==> config.mk <==
export PLATFORM = ihp-sg13g2
export DESIGN_NAME = ulx3s_reset_ce_sequencer
export DESIGN_NICKNAME = d
export VERILOG_FILES = /design/src/rtl/ulx3s_reset_ce_sequencer.sv
export SDC_FILE = /design/constraint.sdc
export NUM_CORES = 1
export LEC_CHECK = 0
export ABC_CLOCK_PERIOD_IN_PS = 1340
export BUFFER_PORTS_ARGS = -buffer_cell sg13g2_buf_4
export CAP_MARGIN = 25
export CORE_MARGIN = 30
export CORE_UTILIZATION = 40
export DETAILED_ROUTE_END_ITERATION = 16
export HOLD_SLACK_MARGIN = 0.08
export PLACE_DENSITY_LB_ADDON = 0.25
export SYNTH_ARGS = -nofsm -noshare
export SYNTH_HDL_FRONTEND = slang
export SYNTH_SLANG_ARGS = --single-unit
==> constraint.sdc <==
create_clock -name clock -period 1.34 [get_ports clock]
set_clock_uncertainty 0.15 [all_clocks]
set_input_delay 0.134 -clock clock [delete_from_list [all_inputs] [get_ports clock]]
set_output_delay 0.134 -clock clock [all_outputs]
set_load 0.1 [all_outputs]
==> src/rtl/ulx3s_reset_ce_sequencer.sv <==
// ulx3s_reset_ce_sequencer: lock-qualified staggered reset release and
// per-domain clock-enable strobes, all in the PLL output clock domain.
//
// Ports:
//   clock           PLL output clock (only clock)
//   resetn          synchronous active-low reset
//   pll_locked      raw PLL LOCK, asynchronous to clock
//   rst_out_n[NCH]  per-domain active-low resets, released in order 0..NCH-1
//   ce[NCH]         per-domain clock-enable strobes, one pulse every DIVS[i]
//   ready           all channels released
//   lock_loss_count saturating count of lock losses after release began

module ulx3s_reset_ce_sequencer #(
  parameter int                   NCH         = 4,
  parameter int                   DIVW        = 8,
  parameter logic [NCH*DIVW-1:0]  DIVS        = {8'd8, 8'd4, 8'd2, 8'd1},
  parameter int                   LOCK_CYCLES = 1024,
  parameter int                   STAGGER     = 16,
  parameter int                   LOSSW       = 8
) (
  input  logic             clock,
  input  logic             resetn,
  input  logic             pll_locked,
  output logic [NCH-1:0]   rst_out_n,
  output logic [NCH-1:0]   ce,
  output logic             ready,
  output logic [LOSSW-1:0] lock_loss_count
);

  localparam int CW = $clog2(LOCK_CYCLES + 1);
  localparam int SW = $clog2(STAGGER + 1);
  localparam int IW = (NCH > 1) ? $clog2(NCH) : 1;

  localparam logic [CW-1:0] LC_LAST  = CW'(LOCK_CYCLES - 1);
  localparam logic [SW-1:0] STG_LAST = SW'(STAGGER - 1);
  localparam logic [IW-1:0] CH_LAST  = IW'(NCH - 1);
  localparam logic [IW-1:0] CH_ONE   = IW'(1);

  localparam logic [1:0] S_WAIT   = 2'd0;
  localparam logic [1:0] S_STABLE = 2'd1;
  localparam logic [1:0] S_REL    = 2'd2;
  localparam logic [1:0] S_RUN    = 2'd3;

  // synchroniser
  logic             r_sync1;
  logic             r_lk_s;

  // sequencer state
  logic [1:0]       r_state;
  logic [CW-1:0]    r_scnt;
  logic [SW-1:0]    r_stg;
  logic [IW-1:0]    r_ch;
  logic [NCH-1:0]   r_rst;
  logic             r_ready;
  logic [LOSSW-1:0] r_loss;

  // clock-enable dividers
  logic [DIVW-1:0]  r_dc [NCH];
  logic [NCH-1:0]   r_ce;

  // next-state
  logic [1:0]       w_state_n;
  logic [CW-1:0]    w_scnt_n;
  logic [SW-1:0]    w_stg_n;
  logic [IW-1:0]    w_ch_n;
  logic [NCH-1:0]   w_rel_n;
  logic             w_ready_n;
  logic [LOSSW-1:0] w_loss_n;
  logic             w_lost;

  // divisor minus one per channel; a zero divisor behaves as one
  logic [DIVW-1:0]  w_dm1 [NCH];

  for (genvar g = 0; g < NCH; g++) begin : g_div
    localparam logic [DIVW-1:0] D = DIVS[g*DIVW +: DIVW];
    assign w_dm1[g] = (D == '0) ? '0 : D - 1'b1;
  end

  assign w_lost = !r_lk_s && (r_state == S_REL || r_state == S_RUN);

  always_comb begin
    w_state_n = r_state;
    w_scnt_n  = r_scnt;
    w_stg_n   = r_stg;
    w_ch_n    = r_ch;
    w_rel_n   = r_rst;
    w_ready_n = r_ready;
    w_loss_n  = r_loss;
    if (w_lost) begin
      // lock dropped after release started: pull everything down
      w_state_n = S_WAIT;
      w_scnt_n  = '0;
      w_stg_n   = '0;
      w_ch_n    = '0;
      w_rel_n   = '0;
      w_ready_n = 1'b0;
      w_loss_n  = (&r_loss) ? r_loss : r_loss + 1'b1;
    end else begin
      unique case (1'b1)
        (r_state == S_WAIT): begin
          w_scnt_n = '0;
          if (r_lk_s) begin
            w_state_n = S_STABLE;
            w_scnt_n  = CW'(1);
          end
        end
        (r_state == S_STABLE): begin
          if (!r_lk_s) begin
            w_state_n = S_WAIT;
            w_scnt_n  = '0;
          end else if (r_scnt == LC_LAST) begin
            // this cycle is the LOCK_CYCLES-th consecutive high sample
            w_scnt_n   = '0;
            w_stg_n    = '0;
            w_rel_n[0] = 1'b1;
            if (NCH == 1) begin
              w_state_n = S_RUN;
              w_ready_n = 1'b1;
            end else begin
              w_state_n = S_REL;
              w_ch_n    = CH_ONE;
            end
          end else begin
            w_scnt_n = r_scnt + 1'b1;
          end
        end
        (r_state == S_REL): begin
          if (r_stg == STG_LAST) begin
            w_stg_n       = '0;
            w_rel_n[r_ch] = 1'b1;
            if (r_ch == CH_LAST) begin
              w_state_n = S_RUN;
              w_ready_n = 1'b1;
            end else begin
              w_ch_n = r_ch + 1'b1;
            end
          end else begin
            w_stg_n = r_stg + 1'b1;
          end
        end
        (r_state == S_RUN): begin
          w_rel_n   = '1;
          w_ready_n = 1'b1;
        end
        default: begin
          w_state_n = S_WAIT;
          w_scnt_n  = '0;
          w_stg_n   = '0;
          w_ch_n    = '0;
          w_rel_n   = '0;
          w_ready_n = 1'b0;
        end
      endcase
    end
  end

  always_ff @(posedge clock) begin
    if (!resetn) begin
      r_sync1 <= 1'b0;
      r_lk_s  <= 1'b0;
      r_state <= S_WAIT;
      r_scnt  <= '0;
      r_stg   <= '0;
      r_ch    <= '0;
      r_rst   <= '0;
      r_ready <= 1'b0;
      r_loss  <= '0;
    end else begin
      r_sync1 <= pll_locked;
      r_lk_s  <= r_sync1;
      r_state <= w_state_n;
      r_scnt  <= w_scnt_n;
      r_stg   <= w_stg_n;
      r_ch    <= w_ch_n;
      r_rst   <= w_rel_n;
      r_ready <= w_ready_n;
      r_loss  <= w_loss_n;
    end
  end

  // A divider runs only while its channel was released last cycle and
  // stays released this cycle, so a loss kills the strobe immediately
  // and the counter restarts from 0 on the next release.
  always_ff @(posedge clock) begin
    if (!resetn) begin
      for (int i = 0; i < NCH; i++) begin
        r_dc[i] <= '0;
      end
      r_ce <= '0;
    end else begin
      for (int i = 0; i < NCH; i++) begin
        if (r_rst[i] && w_rel_n[i]) begin
          r_ce[i] <= (r_dc[i] == w_dm1[i]);
          r_dc[i] <= (r_dc[i] == w_dm1[i]) ? '0 : r_dc[i] + 1'b1;
        end else begin
          r_ce[i] <= 1'b0;
          r_dc[i] <= '0;
        end
      end
    end
  end

  assign rst_out_n       = r_rst;
  assign ce              = r_ce;
  assign ready           = r_ready;
  assign lock_loss_count = r_loss;

endmodule

[Yosys cells after proc, flatten, opt, wreduce, memory -nomap -nowiden]
Memories as Yosys holds them, arrays and structs flattened.
Index checks and enable logic that the tools add are counted.
Word-level totals
  bits in writable memories: 32
  word-level logic and storage cells: 145
  memories: 1
  bits in registers: 39
Cells by class
  $add $sub $neg: 8
  equality and inequality tests: 16
  bitwise operators: 14
  magnitude comparators: 2
  reduce and logical (&&, ||, !) cells: 24
  muxes and demuxes: 67
Memories
  r_dc: words 4, bits a word 8, rd ports 4, clocked after Yosys merged registers in 0, wr ports 4, line 58  | logic [DIVW-1:0] r_dc [NCH];
Operators with widths (count)
  $mux W8: 12
  $add A8 B1 Y8 const B: 5
  $pmux W11 S3: 1
  $mux W1: 31
  $mux W11: 2
  $mux W2: 9
  $mux W5: 3
  $pmux W5 S3: 1
  $add A11 B1 Y11 const B: 1
  $eq A11 B10 Y1 const B: 1
  $reduce_and A2 Y1: 5
  $reduce_and A5 Y1: 2
  $pmux W3 S3: 1
  $eq A8 B1 Y1 const B: 1
  $eq A8 B2 Y1 const B: 1
  $eq A8 B3 Y1 const B: 1
  $logic_not A8 Y1: 1
  $mux W4: 2
  $or A1 B1 Y1: 8
  $pmux W2 S4: 1
  $reduce_and A8 Y1: 1
  $reduce_or A2 Y1: 4
  $eq A2 B2 Y1 const B: 3
  $logic_and A1 B1 Y1: 6
  other kinds (19): 28

[Logic depth before layout (Yosys ltp)]
Gate-level depths: netlist of the first run.
  word-level depth: 14
  mapped depth: 6
  gate-level depth less buffers: 4

[Least setup slack after synthesis of the first run]
Ideal clock, no wire load.
  path kind: reg2reg
  from: register r_loss[2] (netlist: lock_loss_count[2])
  to: register r_loss[6] (netlist: lock_loss_count[6])
  path buffers: 0
  cell stages (with the launch flop): 5
  period minus slack after synthesis: 1352 ps
  required time: 1057 ps
  data arrival time: 1069 ps
  setup slack: -12 ps
  library setup time: 133 ps
  cells stage by stage: dfrbpq_1 > and3_1 > and4_1 > a21oi_1 > nor3_1
Between the ends
  longest elaborated chain between the ends: 3
Ends and longest elaborated chain
  start: declaration: line 55  | logic [LOSSW-1:0] r_loss;
  start signal: assignment: line 177  | r_loss <= w_loss_n;
  parallel branches: the longest is 3 deep, another holds $add A8 B1 Y8
Several ways; the timed one is not identified.
A chain may end at the register's enable or synchronous reset.

[Final worst setup path of the first run]
  from: register r_state[1]
  to: register r_ch[0]
Between the ends
  longest elaborated chain between the ends: 4
Ends and longest elaborated chain
  start: declaration: line 49  | logic [1:0] r_state;
  start signal: assignment: line 171  | r_state <= w_state_n;
  $eq A2 B2 Y1 (tied with other cells): line 79, 141
  $reduce_or A2 Y1 (no line) / $logic_or A1 B1 Y1 (equally long branches)
  $not A1 Y1 (no line) / $logic_and A1 B1 Y1 (equally long branches)
  $reduce_and A5 Y1 (no line) / $reduce_or A2 Y1 (equally long branches)
  end signal: assignment: line 174  | r_ch <= w_ch_n;
  end: declaration: line 52  | logic [IW-1:0] r_ch;
Several ways; a longest one is shown, not always the timed one.

==> results.md, run 1 <==
- Result of the run: complete, but fails checks
- Violations in the final reports: max-fanout violations
- Transition time of the tightest slew-check pin: 0.2429 ns
- Final estimated routing congestion in global placement: 0.4951
- Initial antenna violation count: 0
- Power per cell area: 586.7 nW/um^2
- Worst setup SP type: register
- Cell area after synthesis: 6272 um^2
- Number of sinks on the clock net: 71
- Synthesized area divided by synthesized cell count: 17.62 um^2
- Hold WC Path Type: reg2reg
- Die Footprint: 34,310 um^2
- Top cells by area, synth: sg13g2_dfrbpq_1, sg13g2_nor2_1, sg13g2_xor2_1
- Worst hold slack after final layout: 0.1064 ns
- Final net count: 479
- Tap Cells: 0
- Period utilization: 92.61%
- Max-capacitance violation count: 0
- Area fraction of the dominant cell type after synthesis: 55.45%
- Number of buffers on the longest clock path: 2
- Growth of design area from synthesis to finish: 20.91%
- Most frequent cells in the layout: sg13g2_tiehi, sg13g2_dfrbpq_1, sg13g2_nor2_1
- Site Rows: 33
- Num CTS Buffers: 17
- Fmax: 0.8058 GHz
- Filler instances: 909
- Maximum ir drop on the vdd rail: 7814 uV
- Total of flip-flops plus latches after synthesis: 71
- Setup slack on the worst flop-to-flop path: 0.1 ns
- Number of detailed-routing iterations run before antenna repair: 4
- Sequential cell area: 3482 um^2
- Number of global-route vias before repair: 2,676
- Number of DRC violations after detailed routing: 0
- Post-DP HPWL: 6905 um
- Register area share after synthesis: 55.45%
- GRT Overall Usage: 3.915%
- Maximum net fanout on the critical path: 7
- Unrepaired setup endpoints after global routing: false
- Die Ht: 185.2 um
- Reg clk slew, reported paths: 0.04 ns
- Required time of the worst setup path: 1.41 ns
- Width of the die: 185.2 um
- I/O Buffers: 19
- Total core area: 15,570 um^2
- Synth Instances: 356
- Number of nets with antenna violations after detailed routing: 0
- Yosys warns: 1
- Remaining global-route overflow: 0
- Total via count after detailed routing: 2,630
- Arrival time at the worst endpoint: 1.31 ns
- Flip-flop cell with the highest count after synthesis: sg13g2_dfrbpq_1
- Max-fanout violation count: 1
- Detailed-route wire length per cell: 19.14 um
- Leak Pwr: 0.5307 uW
- Total length of routed wires: 9246 um
- Slew headroom: 90.31%
- Total power draw: 4450 uW
- Fin. Hold Viols: 0
- Detailed router's first-iteration violation count: 95
- TritonCTS clock tree: built
- Clock latency at the later pin of the worst-skew pair: 0.33 ns
- Share of layout cells above drive strength 1: 9.731%
- N_diodes: 0
- Total negative slack: 0 ns
- Slew Limit Fails: 0
- Endpoint type of the worst setup path: register
- Most common library cell in the layout ignoring fill and taps: sg13g2_tiehi
- Largest net degree at the start of global routing: 17
- Final setup violating endpoints: 0
- Post-route insts no fill: 483
- Area leader, netlist: sg13g2_dfrbpq_1
- H-tree levels: 4
- Kind of critical path: reg2reg
- Number of vias per cell: 5.445
- Master cell of the clock root buffer: sg13g2_buf_4
- Total area of multi-input combinational cells: 2586 um^2
- Wire length of the first global-routing pass: 15,570 um
- Final Critical Period: 1.241 ns
- Post-Place Cells: 452
- Number of distinct library cell variants in the gate-level netlist after synthesis: 32
- Top-level I/O count: 20
- Starting density of the core: 40.29%
==> final timing paths <==
path                            cells past startpoint                     from              endpoint
worst max-delay path                                6  r_state[1]$_SDFFE_PP0P_  r_ch[0]$_SDFFE_PP0P_
worst min-delay path                                1       r_sync1$_SDFF_PN0_     r_lk_s$_SDFF_PN0_
worst max register to register                      6  r_state[1]$_SDFFE_PP0P_  r_ch[0]$_SDFFE_PP0P_
worst min register to register                      1       r_sync1$_SDFF_PN0_     r_lk_s$_SDFF_PN0_
==> state kept, by name, summed over array words and instances (netlist names) <==
register	count
r_state	2
rst_out_n	4
lock_loss_count	8
ce	4
r_ch	2
r_lk_s	1
r_sync1	1
ready	1
r_stg	5
r_scnt	11
r_dc	32
==> cell usage after synthesis (all sizes together), types with 3 or more instances <==
cell type	number
a21oi	26
nor3	11
a22oi	4
inv	14
nand2	29
nand3b	7
nand4	9
xor2	20
buf	10
nor4	8
nand3	18
o21ai	17
nor2b	6
xnor2	11
a21o	3
and2	7
and4	8
dfrbpq	71
nand2b	7
and3	7
nor2	54
==> area by class of cell <==
type | instances | share of cell area (%)
Clock inverter | 9 | 0.6459
Sequential cell | 71 | 45.91
Multi-Input combinational cell | 260 | 34.09
Clock buffer | 17 | 5.167
Inverter | 14 | 1.005
Timing Repair Buffer | 41 | 6.388
Tie cell | 71 | 6.794
==> routing by layer <==
layer / wire length, um / global-route usage (%) / up-vias
Metal5: 0 / 0 / -
Metal4: 220 / 0 / 0
Metal3: 4143 / 6.359 / 44
Metal2: 4881 / 9.647 / 1127
Metal1: - / - / 1459
==> cells by family after synthesis <==
group,Yosys count,share of synthesized area [%]
AO/OA/AOI/OAI,52,7.982
XOR/XNOR,31,7.174
buffers and inverters,24,3.269
flip-flops,71,55.45
multiplexers,2,0.5786
other,1,0.1157
AND/OR/NAND/NOR,175,25.43
==> worst max-delay path: stages, from the launching register on <==
cell	delay [ns]
sg13g2_dfrbpq_1	0.23
sg13g2_buf_1	0.16
sg13g2_buf_1	0.12
sg13g2_nand2b_1	0.11
sg13g2_a21oi_1	0.09
sg13g2_a22oi_1	0.11
sg13g2_mux2_1	0.16
==> power by group <==
group	internal, uW	switching (uW)
combinational	21.5	52.3
clock	918	578
sequential	2870	4.88
==> what timing repair did <==
item	in CTS	in global routing
gates resized for setup	0	1
hold buffers	3	0
hold endpoints to repair	31	0
setup buffers	0	2
endpoints found under the setup margin	0	4
==> per-stage QoR <==
step	util (%)	setup slack (ns)	cell area, um^2
2_1_floorplan	-	0.002987	6784
3_3_place_gp	45.44	0.09624	7074
3_5_place_dp	45.44	0.09207	7074
4_1_cts	48.59	0.08477	7564
5_1_grt	48.72	0.008201	7584
6_report	48.72	0.09905	7584
Power figures use the tool's default switching activity.
==> run 2, diff against run 1 <==
--- a/config.mk
+++ b/config.mk
@@ -6,11 +6,11 @@
 export NUM_CORES = 1
 export LEC_CHECK = 0
 export ABC_CLOCK_PERIOD_IN_PS = 1340
-export BUFFER_PORTS_ARGS = -buffer_cell sg13g2_buf_4
 export CAP_MARGIN = 25
 export CORE_MARGIN = 30
 export CORE_UTILIZATION = 40
 export DETAILED_ROUTE_END_ITERATION = 16
+export DONT_BUFFER_PORTS = 1
 export HOLD_SLACK_MARGIN = 0.08
 export PLACE_DENSITY_LB_ADDON = 0.25
 export SYNTH_ARGS = -nofsm -noshare
==> run 2 against run 1 <==
The run still ends with max-fanout violations unresolved. Clock power grew 4%. Flip-flop and latch count is the same. Power grew 1.4%. Hold slack gained 0.0035 ns. Cell count shrank 0.83%. Non-clock buffer count shrank 10. First-iteration DRC count shrank 9.5%. Register-to-register slack is essentially flat. Core utilization shrank 0.93 points. Count of clock-buffer cells in the layout grew 6.
==> results.md, run 2 (synthesis gave the netlist of run 1 again) <==
- Result of the run: complete, but fails checks
- Violations in the final reports: max-fanout violations
- Reg clk slew, reported paths: 0.04 ns (about the same)
- Power per cell area: 606.6 nW/um^2 (+3.4%)
- Cell-by-cell listing of the critical path: buf_1 > nand3b_1 > buf_1 > or2_1 > mux2_1 > a21oi_1
- H-tree levels: 4 (unchanged)
- Crit-path slowest cell: sg13g2_dfrbpq_1
- Most frequent cells in the layout: sg13g2_tiehi, sg13g2_dfrbpq_1, sg13g2_nor2_1
- Starting density of the core: 40.29% (unchanged)
- Leak Pwr: 0.5362 uW (+1.0%)
- I/O Buffers: 0 (-19)
- Share of layout cells above drive strength 1: 6.263% (-3.5 points)
- Largest net degree at the start of global routing: 17 (unchanged)
- Number of sinks on the clock net: 71 (unchanged)
- Die Footprint: 34,310 um^2 (unchanged)
- Maximum ir drop on the vdd rail: 14,440 uV (+85%)
- Remaining global-route overflow: 0 (unchanged)
- Critical path origin: r_state[0]$_SDFFE_PP0P_
- Die Ht: 185.2 um (unchanged)
- Detailed-route wire length per cell: 19.77 um (+3.3%)
- Kind of critical path: reg2reg
- Register with the most flip-flops: r_dc
- Endpoint type of the worst setup path: register
- Total power draw: 4513 uW (+1.4%)
- Total via count after detailed routing: 2,600 (-1.1%)
- Routed Metal3 length: 4226 um (+2.0%)
- Required time of the worst setup path: 1.40 ns (about the same)
- Filler instances: 921 (+1.3%)
- Arrival time at the worst endpoint: 1.29 ns (-0.02 ns)
- Period utilization: 91.92% (-0.68 points)
- Number of DRC violations after detailed routing: 0 (unchanged)
- Most frequent cell on the critical path: sg13g2_buf_1
- Transition time of the tightest slew-check pin: 0.4382 ns (+0.1953 ns)
- Worst setup SP type: register
- Slew Limit Fails: 0 (unchanged)
- Count of cells along the worst register-to-register path: 6 (unchanged)
- Tap Cells: 0 (unchanged)
- Max-capacitance violation count: 0 (unchanged)
- Most common library cell in the layout ignoring fill and taps: sg13g2_tiehi
- TritonCTS clock tree: built
- Width of the die: 185.2 um (unchanged)
- Growth of design area from synthesis to finish: 18.60%
- Maximum net fanout on the critical path: 8 (+1)
- Wire length of the first global-routing pass: 15,850 um (+1.8%)
- Max-fanout violation count: 1 (unchanged)
- Total negative slack: 0 ns (unchanged)
- Initial antenna violation count: 0 (unchanged)
- Length of routed Metal4 wiring: 47 um (-79%)
- WL Metal2: 5196 um (+6.5%)
- Num CTS Buffers: 17 (unchanged)
- Final Worst Setup Slack: 0.1082 ns (+0.009161 ns)
- Total length of routed wires: 9471 um (+2.4%)
- Setup WS pre-CTS: 0.06875 ns (-0.02332 ns)
- Fin. Hold Viols: 0 (unchanged)
- GRT Overall Usage: 3.992% (+0.077 points)
- Fmax: 0.8118 GHz (+0.74%)
- Top-level I/O count: 20 (unchanged)
- Site Rows: 33 (unchanged)
- Placed Instance Area: 6887 um^2 (-2.6%)
- Unrepaired setup endpoints after global routing: false
- Number of buffers on the longest clock path: 2 (unchanged)
- Number of detailed-routing iterations run before antenna repair: 4 (unchanged)
- N_diodes: 0 (unchanged)
- Area of all placed cells without fillers: 7439 um^2 (-1.9%)
- Post-DP HPWL: 6915 um (+0.14%)
- Max reg flops: 32 (unchanged)
- Slew headroom: 82.52% (-7.8 points)
- Master cell of the clock root buffer: sg13g2_buf_4
- Number of vias per cell: 5.428 (-0.32%)
- Hold WC Path Type: reg2reg
- Clock latency at the later pin of the worst-skew pair: 0.33 ns (about the same)
- Startpoint of the worst-slack reg-to-reg timing path: r_state[0]$_SDFFE_PP0P_
- Max stage delay on crit path: 0.18 ns (-0.05 ns)
- Crit path capture: r_scnt[9]$_SDFFE_PP0N_
- Final core occ: 47.79% (-0.93 points)
- Setup slack on the worst flop-to-flop path: 0.11 ns (about the same)
- Endpoint of the most critical register-to-register path: r_scnt[9]$_SDFFE_PP0N_
- Final net count: 469 (-2.1%)
- Final Critical Period: 1.232 ns (-0.009161 ns)
- Final setup violating endpoints: 0 (unchanged)
- Final estimated routing congestion in global placement: 0.4961 (+0.20%)
- Number of global-route vias before repair: 2,713 (+1.4%)
- Total core area: 15,570 um^2 (unchanged)
- Number of nets with antenna violations after detailed routing: 0 (unchanged)
- Detailed router's first-iteration violation count: 86 (-9.5%)
[run 2: final cells by class]
type	count	area, um^2	area share (%)
clock inverters	9	48.99	0.6585
tie cells	71	515.3	6.927
multi-input cells	260	2591	34.83
repair buffers	31	290.3	3.902
inverters	14	76.20	1.024
clock buffers	23	435.5	5.854
flip-flops and latches	71	3482	46.80
[run 2: critical path: cells and delay by family (launching register included)]
family	cells	cell delay, ns
buffers and inverters	2	0.32
muxes	1	0.11
and+or+nand+nor	2	0.29
AOI/OAI and AO/OA	1	0.06
DFF	1	0.18
[run 2: worst min-delay path by stage]
stage	end	slack, ns	from	cells past startpoint
after global placement	r_sync1$_SDFF_PN0_	0.08	resetn	1
after global routing	r_lk_s$_SDFF_PN0_	0.13	r_sync1$_SDFF_PN0_	1
after floorplan	r_lk_s$_SDFF_PN0_	0.07	resetn	1
final	r_lk_s$_SDFF_PN0_	0.11	r_sync1$_SDFF_PN0_	1
after CTS	r_sync1$_SDFF_PN0_	0.10	pll_locked	2
after detailed placement	r_sync1$_SDFF_PN0_	0.08	resetn	1
[run 2: per-stage QoR]
stage	hold slack, ns	std cells
finish	0.1099	479
global route	0.1258	479
CTS	0.1022	477
detailed placement	0.07673	443
global placement	0.07556	443
floorplan	0.07054	426
[run 2: what timing repair did]
action	4_1_cts	5_1_grt
resized for setup	0	2
setup buffers	0	1
hold endpoints to repair	68	1
hold buffers	2	1
setup endpoints to repair	0	6
[run 2: routing by layer]
layer   GRT usage (%)  part of all wire, %  vias up
Metal2          9.686                   55     1145
Metal4              0                 0.50        0
Metal5              0                    0        -
Metal3          6.603                   45       12
Metal1              -                    -     1443
[run 2: power breakdown]
part / switching, uW / internal (uW)
sequential: 4.50 / 2870
clock: 593 / 969
combinational: 53.2 / 18.3
total: 651 / 3860
==> run 3, diff against run 2 <==
--- a/config.mk
+++ b/config.mk
@@ -13,6 +13,7 @@
 export DONT_BUFFER_PORTS = 1
 export HOLD_SLACK_MARGIN = 0.08
 export PLACE_DENSITY_LB_ADDON = 0.25
+export RECOVER_POWER = 100
 export SYNTH_ARGS = -nofsm -noshare
 export SYNTH_HDL_FRONTEND = slang
 export SYNTH_SLANG_ARGS = --single-unit
==> run 3 against run 2 <==
The run still ends with max-fanout violations unresolved. Cell count stayed put. First-iteration DRC count increased by 7.0%. Flip-flop and latch count did not move. Critical path depth shrank 1. Routed wire length up 0.26%. Global-route usage did not move. Non-clock buffer count did not move. Design area decreased by 0.20%. Worst setup slack worse by 0.031 ns. Fmax decreased by 2.5%. Highest routed layer unchanged.
==> results.md, run 3 (synthesis gave the netlist of run 1 again) <==
- Result of the run: complete, but fails checks
- Violations in the final reports: max-fanout violations
- Total via count after detailed routing: 2,601 (+0.038%)
- Filler instances: 924 (+0.33%)
- Master cell of the clock root buffer: sg13g2_buf_4
- Required time of the worst setup path: 1.40 ns (about the same)
- Num CTS Buffers: 17 (unchanged)
- Max reg flops: 32 (unchanged)
- Largest net degree at the start of global routing: 17 (unchanged)
- Max-fanout violation count: 1 (unchanged)
- Total core area: 15,570 um^2 (unchanged)
- Number of global-route vias before repair: 2,713 (unchanged)
- Post-DP HPWL: 6915 um (unchanged)
- Arrival time at the worst endpoint: 1.32 ns (+0.03 ns)
- Period utilization: 94.26% (+2.3 points)
- Number of vias per cell: 5.430 (about the same)
- Kind of critical path: reg2reg
- Total power draw: 4512 uW (about the same)
- Count of cells along the worst register-to-register path: 5 (-1)
- Detailed router's first-iteration violation count: 92 (+7.0%)
- Hold WC Path Type: reg2reg
- Worst setup SP type: register
- Total negative slack: 0 ns (unchanged)
- Transition time of the tightest slew-check pin: 0.4382 ns (+0.000004053 ns)
- Number of nets with antenna violations after detailed routing: 0 (unchanged)
- Remaining global-route overflow: 0 (unchanged)
- Tap Cells: 0 (unchanged)
- Max stage delay on crit path: 0.25 ns (+0.07 ns)
- Register with the most flip-flops: r_dc
- Unrepaired setup endpoints after global routing: false
- Most frequent cells in the layout: sg13g2_dfrbpq_1, sg13g2_tiehi, sg13g2_nor2_1
- TritonCTS clock tree: built
- Power per cell area: 607.7 nW/um^2 (+0.19%)
- Detailed-route wire length per cell: 19.82 um (+0.26%)
- Cell-by-cell listing of the critical path: and4_1 > nand4_1 > o21ai_1 > buf_1 > a221oi_1
- Initial antenna violation count: 0 (unchanged)
- Reg clk slew, reported paths: 0.03 ns (about the same)
- Number of DRC violations after detailed routing: 0 (unchanged)
- Starting density of the core: 40.29% (unchanged)
- Share of layout cells above drive strength 1: 5.010% (-1.3 points)
- Site Rows: 33 (unchanged)
- Total area of multi-input combinational cells: 2584 um^2 (-0.28%)
- Endpoint type of the worst setup path: register
- Max-capacitance violation count: 0 (unchanged)
- Wire length of the first global-routing pass: 15,850 um (unchanged)
- Leak Pwr: 0.5365 uW (about the same)
- N_diodes: 0 (unchanged)
- Fin. Hold Viols: 0 (unchanged)
- Width of the die: 185.2 um (unchanged)
- Final setup violating endpoints: 0 (unchanged)
- I/O Buffers: 0 (unchanged)
- Crit-path slowest cell: sg13g2_dfrbpq_1
- Growth of design area from synthesis to finish: 18.37%
- GRT Overall Usage: 3.992% (unchanged)
- Slew headroom: 82.52% (about the same)
- Number of buffers on the longest clock path: 2 (unchanged)
- Die Footprint: 34,310 um^2 (unchanged)
- Final estimated routing congestion in global placement: 0.4961 (unchanged)
- Total length of routed wires: 9496 um (+0.26%)
- Final net count: 469 (unchanged)
- Top-level I/O count: 20 (unchanged)
- Final Critical Period: 1.263 ns (+0.03131 ns)
- Slew Limit Fails: 0 (unchanged)
- Depth of the worst hold-timing path: 1 (unchanged)
- Sequential cell area: 3478 um^2 (-0.10%)
- Clock latency at the later pin of the worst-skew pair: 0.33 ns (about the same)
- Maximum ir drop on the vdd rail: 14,450 uV (about the same)
- Number of detailed-routing iterations run before antenna repair: 4 (unchanged)
- Worst hold slack after final layout: 0.1099 ns (-0.000001000 ns)
- Fmax: 0.7917 GHz (-2.5%)
- Number of sinks on the clock net: 71 (unchanged)
- Die Ht: 185.2 um (unchanged)
- H-tree levels: 4 (unchanged)
- Maximum net fanout on the critical path: 7 (-1)
## run 3: where the power goes
group	switching, uW	total, uW	internal, uW
combinational	53.1	71.2	18.1
clock	594	1560	969
sequential	4.49	2880	2870
## run 3: worst paths after layout
kind                           from               endpoint  slack, ns
max          r_scnt[4]$_SDFFE_PP0N_  r_stg[3]$_SDFFE_PP0P_       0.08
min              r_sync1$_SDFF_PN0_      r_lk_s$_SDFF_PN0_       0.11
max reg2reg  r_scnt[4]$_SDFFE_PP0N_  r_stg[3]$_SDFFE_PP0P_       0.08
min reg2reg      r_sync1$_SDFF_PN0_      r_lk_s$_SDFF_PN0_       0.11
## run 3: layout make-up
cell class,count,area share (%)
tie,71,6.940
sequential,71,46.85
inverter,14,1.026
clock buffer,23,5.865
clock inverter,9,0.6598
multi-input combinational,260,34.80
timing repair buffer,31,3.861
## run 3: timing repair
item | 4_1_cts | 5_1_grt
hold buffers | 2 | 1
endpoints found under the hold margin | 68 | 1
setup endpoints to repair | 0 | 6
setup buffers | 0 | 1
gates resized for setup | 0 | 2
## run 3: routing by layer
metal	global-route usage [%]	vias to the layer above	wire (um)
Metal5	0	-	0
Metal1	-	1442	-
Metal4	0	0	50
Metal2	9.686	1146	5219
Metal3	6.603	13	4225
## run 3: metrics by stage
step / setup WS [ns] / cell area [um^2] / cells / util (%)
final: 0.07690 / 7425 / 479 / 47.69
after global routing: 0.01201 / 7425 / 479 / 47.69
after CTS: 0.05311 / 7405 / 477 / 47.56
after detailed placement: 0.06875 / 6887 / 443 / 44.24
after global placement: 0.08387 / 6887 / 443 / 44.24
after floorplan: 0.002987 / 6784 / 426 / -
## run 3: worst max-delay path, delay by kind of cell (launching register included)
kind / cells / cell delay, ns
AO/OA/AOI/OAI: 2 / 0.22
buffers and inverters: 1 / 0.14
AND/OR/NAND/NOR: 2 / 0.37
flip-flops: 1 / 0.25
